[src/rtl/xalu_ctrl.sv]
// Issue controller for the HI/LO multiply/divide unit: captures E-stage requests,
// presents them one cycle later, tracks unit latency and stalls D on HI/LO hazards.
module xalu_ctrl #(
  parameter int MUL_CYC = 4,
  parameter int DIV_CYC = 9
) (
  input  logic        clk,
  input  logic        reset,
  input  logic        IntReq,
  input  logic        e_valid,
  input  logic [2:0]  e_op,
  input  logic [31:0] e_a,
  input  logic [31:0] e_b,
  input  logic        d_md_use,
  input  logic        xalu_busy,
  output logic        xalu_start,
  output logic [2:0]  xalu_op,
  output logic [31:0] xalu_a,
  output logic [31:0] xalu_b,
  output logic        stall_d,
  output logic        md_busy,
  output logic        issue_err
);

  typedef enum logic [1:0] {
    S_IDLE = 2'd0,
    S_PEND = 2'd1,
    S_RUN  = 2'd2
  } state_t;

  localparam logic [2:0] OP_NOP  = 3'b111;
  localparam logic [2:0] OP_MTHI = 3'b100;
  localparam logic [2:0] OP_MTLO = 3'b101;
  localparam logic [3:0] MUL_CNT = 4'(MUL_CYC);
  localparam logic [3:0] DIV_CNT = 4'(DIV_CYC);

  state_t      state_q, state_d;
  logic [3:0]  cnt_q, cnt_d;
  logic [2:0]  op_q, op_d;
  logic [31:0] a_q, a_d;
  logic [31:0] b_q, b_d;
  logic        err_q, err_d;

  // True for mult/multu/div/divu, the ops that occupy the unit for several cycles.
  function automatic logic is_long_op(input logic [2:0] op);
    return (op[2] == 1'b0);
  endfunction

  // True only for mthi/mtlo; other upper encodings are never forwarded to the unit.
  function automatic logic is_move_op(input logic [2:0] op);
    return (op == OP_MTHI) || (op == OP_MTLO);
  endfunction

  // State, counter, latched request and sticky error registers.
  always_ff @(posedge clk) begin
    if (reset) begin
      state_q <= S_IDLE;
      cnt_q   <= 4'd0;
      op_q    <= OP_NOP;
      a_q     <= 32'd0;
      b_q     <= 32'd0;
      err_q   <= 1'b0;
    end else begin
      state_q <= state_d;
      cnt_q   <= cnt_d;
      op_q    <= op_d;
      a_q     <= a_d;
      b_q     <= b_d;
      err_q   <= err_d;
    end
  end

  // Next-state logic and the combinational START/op presented in PEND.
  always_comb begin
    state_d    = state_q;
    cnt_d      = cnt_q;
    op_d       = op_q;
    a_d        = a_q;
    b_d        = b_q;
    err_d      = err_q | (e_valid & (state_q != S_IDLE));
    xalu_start = 1'b0;
    xalu_op    = OP_NOP;
    case (state_q)
      S_IDLE: begin
        if (e_valid) begin
          op_d    = e_op;
          a_d     = e_a;
          b_d     = e_b;
          state_d = S_PEND;
        end else begin
          state_d = S_IDLE;
        end
      end
      S_PEND: begin
        state_d = S_IDLE;
        if (IntReq) begin
          xalu_op = OP_NOP;
        end else if (is_long_op(op_q)) begin
          xalu_start = 1'b1;
          xalu_op    = op_q;
          state_d    = S_RUN;
          cnt_d      = op_q[1] ? DIV_CNT : MUL_CNT;
        end else if (is_move_op(op_q)) begin
          xalu_op = op_q;
        end else begin
          xalu_op = OP_NOP;
        end
      end
      S_RUN: begin
        cnt_d = cnt_q - 4'd1;
        // Counter alone ends RUN; xalu_busy only feeds the stall.
        if (cnt_q <= 4'd1) begin
          state_d = S_IDLE;
        end else begin
          state_d = S_RUN;
        end
      end
      default: begin
        state_d = S_IDLE;
        cnt_d   = 4'd0;
      end
    endcase
  end

  assign xalu_a    = a_q;
  assign xalu_b    = b_q;
  assign md_busy   = (state_q != S_IDLE);
  assign issue_err = err_q;
  // Deliberately independent of xalu_start to avoid a loop through the unit.
  assign stall_d   = d_md_use & (e_valid | (state_q != S_IDLE) | xalu_busy);

endmodule

[config.mk]
export PLATFORM = ihp-sg13g2
export DESIGN_NAME = xalu_ctrl
export DESIGN_NICKNAME = d
export VERILOG_FILES = /design/src/rtl/xalu_ctrl.sv
export SDC_FILE = /design/constraint.sdc
export NUM_CORES = 1
export LEC_CHECK = 0
export BUFFER_PORTS_ARGS = -buffer_cell sg13g2_buf_2
export CELL_PAD_IN_SITES_DETAIL_PLACEMENT = 0
export CELL_PAD_IN_SITES_GLOBAL_PLACEMENT = 1
export CORE_UTILIZATION = 30
export DETAILED_ROUTE_END_ITERATION = 8
export MAX_ROUTING_LAYER = Metal4
export PLACE_DENSITY_LB_ADDON = 0.1
export SKIP_LAST_GASP = 1
export SLEW_MARGIN = 30
export SYNTH_ARGS = -nofsm -noshare
export SYNTH_HDL_FRONTEND = slang
export SYNTH_SLANG_ARGS = --single-unit
[constraint.sdc]
create_clock -name clk -period 0.98 [get_ports clk]
set_input_delay 0 -clock clk [delete_from_list [all_inputs] [get_ports clk]]
set_output_delay 0 -clock clk [all_outputs]
set_load 0.02 [all_outputs]
After elaboration in Yosys (flattened, before gate mapping) --
Index checks and enable logic that the tools add are counted.
Storage, ports and cells: logic and storage cells 41, bits in read-only memories 0, bits in writable memories 0, memories 0, input bits 73, bits in latches 0, output and inout bits 71, register bits 74
Operators by class: bitwise operators 6, reductions and logical operators 5, shifts and indexed selects 0, $lt $le $gt $ge 1, equality and inequality tests 6, add/sub/neg operators 1, divide/modulo/power cells 0, multiplexer cells 16, multipliers 0
Operators by type and width (number):
- $mux 4 | 3
- $pmux 4 s3 | 1
- $mux 3 | 3
- $mux 2 | 4
- $eq 3x3->1 const B | 2
- $pmux 2 s3 | 1
- $le 4x1->1 const B | 1
- $mux 1 | 4
- $ne 2x2->1 const B | 2
- $sub 4x1->4 const B | 1
- $or 1x1->1 | 3
- $reduce_and 3->1 | 1
- $and 1x1->1 | 2
- $eq 2x1->1 const B | 1
- $eq 2x2->1 const B | 1
- $logic_not 2->1 | 1
- $reduce_and 2->1 | 1
- $reduce_bool 2->1 | 1
- $logic_or 1x1->1 | 1
- $not 1->1 | 1

Logic depth before layout (Yosys ltp) --
Gate-level depths: netlist (run 1).
word-level depth 6, mapped depth 7, depth with buffers taken out 4

Worst setup path after synthesis (run 1) --
OpenSTA, ideal clock, no wires.
path kind register to register, start point register state_q[0], end point register state_q[1], clock period less this slack 0.980 ns, slack 0.000 ns, library setup time 0.130 ns, data required time 0.850 ns, arrival 0.850 ns, stages on the path, launching flop included 5, buffers on the path 0, path through dfrbpq_1 nand2b_1 nor3_1 inv_1 a21oi_1
On the way: cells in the longest elaborated chain, start to end 2, elaborated cells on any way between the ends 4, classes of those cells 2 x eq/ne; 1 x mux; 1 x reduce/logical
RTL lines:
- start: declaration | line 37 | state_t state_q, state_d;
- start signal: assignment | line 64 | state_q <= state_d;
- $eq 2x2->1, or another cell as far along | line 83 | case (state_q)
- $pmux 2 s3 (*) | line 83
Every way passes the cells marked *; elsewhere a longest branch is shown, timed or not. A chain may end at the register's enable or synchronous reset.

Worst setup path in the final report (run 1) --
start point register state_q[0], end point output port xalu_op[0]
On the way: cells in the longest elaborated chain, start to end 2
RTL lines:
- $eq 2x1->1 | line 83
- $mux 3 | line 83
- end: declaration | line 17 | output logic [2:0] xalu_op,
No other way between the ends.

==> impl_results.md, run 1 <==
- Violated checks: max-fanout violations, negative setup slack
- Post-Syn Area: 0.00665 sq mm
- R2R Setup Slk: 20 ps
- Final HPWL DP: 11.7 mm
- Final setup margin: -67.7 ps
- Largest net degree at the start of global routing: 17
- First-pass GRT wire length: 23.3 mm
- Io pins: 144
- Hold Crit Class: input port to register
- Clock transition at the registers of the reported paths: 30 ps
- Final Hold Viols: 0
- Worst Skew: 16.2 ps
- Warnings from Yosys: 1
- Maximum fanout along the worst path: 3
- Pre-CTS setup slack: 10.3 ps
- Starting density of the core: 30.4%
- GPL Wtd Cong: 0.643
- Total internal power: 7230 uW
- Final slew viol count: 0
- Fin crit share: 107%
- Core area: 0.0219 sq mm
- Hold Path Cell Cnt: 5
- Sequential fraction of the synthesis area: 54.5%
- CTS tree: done
- Router iterations before antenna repair: 4
- Peak supply drop: 21.6 mV
- Reg2reg path depth: 5
- WL final: 15.0 mm
- Die area: 0.0338 sq mm
- Diodes inserted: 0
- Synth area leader: dfrbpq_1
- Die Wd: 184 um
- Clock Tree Root: buf_8
- Routed vias: 3,059
- Flops & latches, synth: 74
- Initial DRC count: 75
- Longest Clk Path Bufs: 2
- Pwr dens: 831 mW/mm^2
- Die H: 184 um
- Non-filler cells, final: 680
- Switch Pwr: 1560 uW
- Yosys cell types: 28
- FP Rows: 39
- Relative slew slack: 90.5%
- Final #Nets: 749
- Placed Cells: 579
- # Taps: 0
- RSZ-0062 raised after global routing: yes
- Crit path time final: 1050 ps
- Setup crit end kind: primary output
- Via density: 4.50
- Routed Antenna Nets: 0
- Top-area cell type share of the netlist area: 54.5%
- CP required: 980 ps
- Finished Cell Area: 0.0106 sq mm
- Post-Syn Instances: 340
- Placed inst area: 0.00850 sq mm
- Num CTS Buffers: 17
- # port buffers: 143
- Vias in the first global route: 3,516
- Top_reg_cell synth: dfrbpq_1
- Syn Area/Cell: 19.6 sq um
- Type of origin of the critical path: register
- Share of cells above drive strength 1: 46.6%
- Status: complete, but fails checks
- Worst slew pin tran: 238 ps
- # DRC: 0
- Final Core Density: 48.4%
- LEAKAGE: 0.799 uW
- Initial antenna violation count: 0
- H-tree level count: 4
- Avg WL per Cell: 22.1 um
- Clock share of power: 39.7%
- Remaining global-route overflow: 0
- Final setup vio count: 2
- Area Growth Syn to Fin: 59.0%
- Fmax: 955 MHz
- Max-fanout violation count: 1
- WP data arrival: 1050 ps
- Setup TNS: -134 ps
- Share of power burned in registers: 49.3%
- Combinational share of power: 11.0%
- Clock latency on the worst-skew pair: 300 ps
- Setup CP Type: register to primary output
- Max Cap Viol: 0
- CTS sink count: 74
- Area contributors post-synth: dfrbpq_1, a21oi_2, nand2_2, nand2_1, buf_16
- Switching Fraction: 17.7%
- Tot GR Track Use: 8.52%
-- final timing paths --
path / endpoint / from
worst max register to register: op_q[1] / state_q[1]
worst max-delay path: xalu_op[0] / state_q[0]
worst min register to register: issue_err / issue_err
worst min-delay path: state_q[1] / IntReq
-- critical path: stages, from the launching register on --
cell and delay [ps]:
dfrbpq_2 200, buf_8 80, nand2b_2 60, or3_2 190, a21o_1 150, buf_8 90
-- stage by stage --
stage	total power, uW	hold slack (ps)
3_5_place_dp	5160	169
5_1_grt	9120	64.9
2_1_floorplan	4860	96.5
6_report	8790	56.4
3_3_place_gp	5150	167
4_1_cts	8890	52.5
-- timing repair --
action | CTS | global route
endpoints found under the setup margin | 4 | 27
gates cloned | 0 | 0
hold buffers | 69 | 0
gates resized for setup | 7 | 11
setup buffers | 7 | 5
pin swaps | 3 | 5
hold endpoints to repair | 69 | 0
-- logic make-up (layout without fill, tap and decap cells) --
kind of cell	after synthesis	after routing	share of synthesized area, %
buffers and inverters	29	296	7.53
AND/OR/NAND/NOR	156	156	21.0
flip-flops	74	74	54.5
multiplexers	4	4	1.17
other	1	74	0.109
XOR/XNOR	1	1	0.218
AO/OA/AOI/OAI	75	75	15.5
-- placed cells by master (no fill, tap or decap) --
master and n:
dlygate4sd3_1 69, and2_1 1, or2_1 3, or2_2 1, a221oi_1 2, dfrbpq_1 73
buf_4 9, nand2_2 60, buf_1 30, mux2_2 3, nor2b_1 3, dfrbpq_2 1
nand2_1 71, inv_2 1, nand2b_2 1, mux2_1 1, and2_2 1, xnor2_1 1
o21ai_1 2, buf_16 16, nor2_2 2, nor3_1 5, buf_8 11, nor3_2 1
or3_2 1, tiehi 74, a21oi_2 60, inv_1 11, a21o_1 3, buf_2 149
nor2_1 5, a21oi_1 8, nand2b_1 1
-- synthesized netlist by cell type, types with 2 or more instances --
master	n
a221oi_1	2
nor2_1	6
a21oi_2	60
buf_2	6
nand2_1	71
a21oi_1	8
a21o_1	3
nor3_1	6
buf_1	8
nand2_2	60
inv_1	6
or2_1	3
nor2b_1	3
nand2b_1	2
o21ai_1	2
mux2_2	3
buf_16	7
dfrbpq_1	74
-- routing by layer --
| metal | routed length, um | GRT usage [%] | vias up |
|---|---|---|---|
| Metal1 | - | - | 1767 |
| Metal2 | 8370 | 15.3 | 1284 |
| Metal3 | 6620 | 9.90 | 8 |
| Metal4 | 52 | 0 | 0 |
| Metal5 | 0 | - | - |
-- final cells by class --
cell class / count / area [sq um]
clock buffers: 17 / 749
clock inverters: 6 / 32.7
fillers: 1257 / 11300
inverters: 6 / 34.5
multi-input cells: 236 / 2530
flip-flops and latches: 74 / 3630
tie cells: 74 / 537
repair buffers: 267 / 3060
-- registers in the layout, summed over array words and instances (netlist names) --
name / cells
op_q: 3
issue_err: 1
cnt_q: 4
xalu_a: 32
state_q: 2
xalu_b: 32
-- power by group through the flow --
stage               Combinational (uW)  Clock (uW)  Sequential [uW]
floorplan                          417           0             4440
global placement                   781           0             4370
detailed placement                 787           0             4370
CTS                                964        3590             4340
global route                      1050        3720             4350
finish                             964        3490             4330
(Power assumes the default switching activity.)
==> run 2, diff against run 1 <==
==> constraint.sdc (replaced) <==
create_clock -name clk -period 0.9 [get_ports clk]
set_input_delay 0 -clock clk [delete_from_list [all_inputs] [get_ports clk]]
set_output_delay 0 -clock clk [all_outputs]
set_load 0.02 [all_outputs]
==> run 2 against run 1 <==
Against the previous run:
- utilization is 2.6 points higher
- clock skew down 14 ps
- critical path type unchanged
- global-route usage rose by 0.31 points
- power rose by 11%
- non-clock buffer count up 6
- setup slack worse by 140 ps
- sequential share of layout area is 1.7 points lower
- hold slack improved by 2.4 ps
- flip-flop and latch count is the same
- clock power rose by 8.9%
- final area rose by 5.3%
- critical endpoint unchanged
- the run still ends with max-fanout violations, negative setup slack unresolved
==> impl_results.md, run 2 (synthesis gave the netlist of run 1 again) <==
- Status: complete, but fails checks (unchanged)
- Violated checks: max-fanout violations, negative setup slack (unchanged)
- Initial antenna violation count: 0 (unchanged)
- Metal2 Use GR: 16.2% (was 15.3%)
- Top Usage Layer GRT: Metal2 (unchanged)
- Routed vias: 3,133 (was 3,059)
- Reg2reg path depth: 7 (was 5)
- Peak supply drop: 15.4 mV (was 21.6 mV)
- CP required: 900 ps (was 980 ps)
- Longest Clk Path Bufs: 2 (unchanged)
- Most common cell after layout, fill and taps aside: buf_2 (unchanged)
- Routed Antenna Nets: 0 (unchanged)
- Final Core Density: 50.9% (was 48.4%)
- Hold Path Cell Cnt: 4 (was 5)
- Worst slew pin tran: 239 ps (was 238 ps)
- Via density: 4.57 (was 4.50)
- Router iterations before antenna repair: 4 (unchanged)
- Maximum fanout along the worst path: 3 (unchanged)
- Diodes inserted: 0 (unchanged)
- First-pass GRT wire length: 23.9 mm (was 23.3 mm)
- Crit path time final: 1110 ps
- Starting density of the core: 30.4% (unchanged)
- LEAKAGE: 0.776 uW (was 0.799 uW)
- R2R Setup Slk: -140 ps (was 20 ps)
- Metal3 WL: 6.60 mm (was 6.62 mm)
- Num CTS Buffers: 17 (unchanged)
- Vias in the first global route: 3,545 (was 3,516)
- Crit-path leading delay family: buffers and inverters (was simple AND/OR/NAND/NOR gates)
- # port buffers: 143 (unchanged)
- CP peak stage delay: 200 ps (about the same)
- H-tree level count: 4 (unchanged)
- Slowest CP cell: dfrbpq_2 (unchanged)
- FF-to-FF End: xalu_b[24] (was op_q[1])
- Final slew viol count: 0 (unchanged)
- Io pins: 144 (unchanged)
- Metal2 Routed Length: 8.83 mm (was 8.37 mm)
- RSZ-0062 raised after global routing: yes (unchanged)
- Area Growth Syn to Fin: 67.5% (was 59.0%)
- Type of origin of the critical path: register (unchanged)
- Tot GR Track Use: 8.83% (was 8.52%)
- Clock latency on the worst-skew pair: 300 ps (about the same)
- Max-fanout violation count: 1 (unchanged)
- Final HPWL DP: 11.8 mm (was 11.7 mm)
- Placed Cells: 578 (was 579)
- Setup TNS: -7340 ps (was -134 ps)
- Fin Hold WS: 58.8 ps (was 56.4 ps)
- Clock transition at the registers of the reported paths: 30 ps (about the same)
- CTS tree: done (unchanged)
- Core area: 0.0219 sq mm (unchanged)
- Pwr dens: 875 mW/mm^2 (was 831 mW/mm^2)
- Metal4 usage: 0% (unchanged)
- Die Wd: 184 um (unchanged)
- # Taps: 0 (unchanged)
- Remaining global-route overflow: 0 (unchanged)
- CP Depth: 6 (was 5)
- Buf/Inv on CP: 3 (was 2)
- RR Startpoint: state_q[0] (was state_q[1])
- Metal4 wire len: 49 um (was 52 um)
- WL final: 15.5 mm (was 15.0 mm)
- WP data arrival: 1110 ps (was 1050 ps)
- Non-filler cells, final: 686 (was 680)
- Final Hold Viols: 0 (unchanged)
- Hold Crit Class: input port to register (unchanged)
- Most frequent cells in the layout: buf_2, tiehi, dfrbpq_1 (unchanged)
- Final #Nets: 755 (was 749)
- Cell mode on critical path: buf_8 (unchanged)
- GR Util Metal3: 9.99% (was 9.90%)
- # DRC: 0 (unchanged)
- Worst Hold Path EP: cnt_q[2] (was state_q[1])
- Worst Skew: 2.70 ps (was 16.2 ps)
- GPL Wtd Cong: 0.649 (was 0.643)
- Initial DRC count: 132 (was 75)
- Avg WL per Cell: 22.6 um (was 22.1 um)
- Share of cells above drive strength 1: 49.7% (was 46.6%)
- Relative slew slack: 90.5% (about the same)
- Power Total: 9740 uW (was 8790 uW)
- Die H: 184 um (unchanged)
- CTS sink count: 74 (unchanged)
- Fmax: 904 MHz
- Die area: 0.0338 sq mm (unchanged)
- Fin crit share: 123%
- Largest net degree at the start of global routing: 17 (unchanged)
- Crit path cell chain: buf_8 > nand2b_1 > buf_2 > or3_2 > a21o_1 > buf_8 (was buf_8 > nand2b_2 > or3_2 > a21o_1 > buf_8)
- FP Rows: 39 (unchanged)
- Clock Tree Root: buf_8 (unchanged)
- Setup CP Type: register to primary output (unchanged)
- Setup crit end kind: primary output (unchanged)
- Final setup margin: -206 ps (was -67.7 ps)
- Hold path start: IntReq (unchanged)
- Max Cap Viol: 0 (unchanged)
- Final setup vio count: 71 (was 2)
-- run 2: changes by cell type in the layout (fill, tap and decap cells not counted), moves of 4 or more --
cell	before	now
nand2_2	60	65
buf_4	9	4
buf_2	149	154
a21oi_2	60	64
a21oi_1	8	4
buf_1	30	21
buf_16	16	28
nand2_1	71	66
-- run 2: worst max-delay path by stage --
stage | start | to | slack, ps
2_1_floorplan | state_q[1] | xalu_a[10] | 30
3_3_place_gp | state_q[0] | xalu_a[6] | 8
3_5_place_dp | state_q[0] | xalu_a[9] | -10
4_1_cts | state_q[0] | xalu_op[0] | -270
5_1_grt | state_q[0] | xalu_op[0] | -280
6_report | state_q[0] | xalu_op[0] | -210
-- run 2: through the flow --
step	setup slack (ps)	cell area [sq um]
2_1_floorplan	30.7	7190
3_3_place_gp	8.00	8600
3_5_place_dp	-10.8	8600
4_1_cts	-269	10700
5_1_grt	-280	11100
6_report	-206	11100
-- run 2: layout make-up --
cell class              count  area, sq um
multi-input cells         236         2570
inverters                   6         36.3
clock buffers              17          749
repair buffers            273         3590
clock inverters             6         32.7
tie cells                  74          537
flip-flops and latches     74         3630
fillers                  1242        10700
-- run 2: repair_timing --
item | in CTS | in global routing
hold endpoints to repair | 69 | 0
endpoints found under the setup margin | 32 | 76
gates resized for setup | 13 | 36
pin swaps | 4 | 54
hold buffers | 69 | 0
setup buffers | 10 | 7
-- run 2: worst register-to-register path, stage by stage, from the launching register on --
cell	delay, ps
dfrbpq_2	190
buf_1	80
nor2_2	80
and2_2	220
buf_8	140
buf_16	80
nand2_2	50
a21oi_2	60
-- run 2: power breakdown --
group	switching (uW)	internal, uW
sequential	60.5	4660
clock	1120	2680
combinational	546	679
total	1730	8010
-- run 2: layer usage --
layer	vias up	part of all wire (%)
Metal3	12	43
Metal1	1786	-
Metal2	1335	57
Metal5	-	0
Metal4	0	0.32
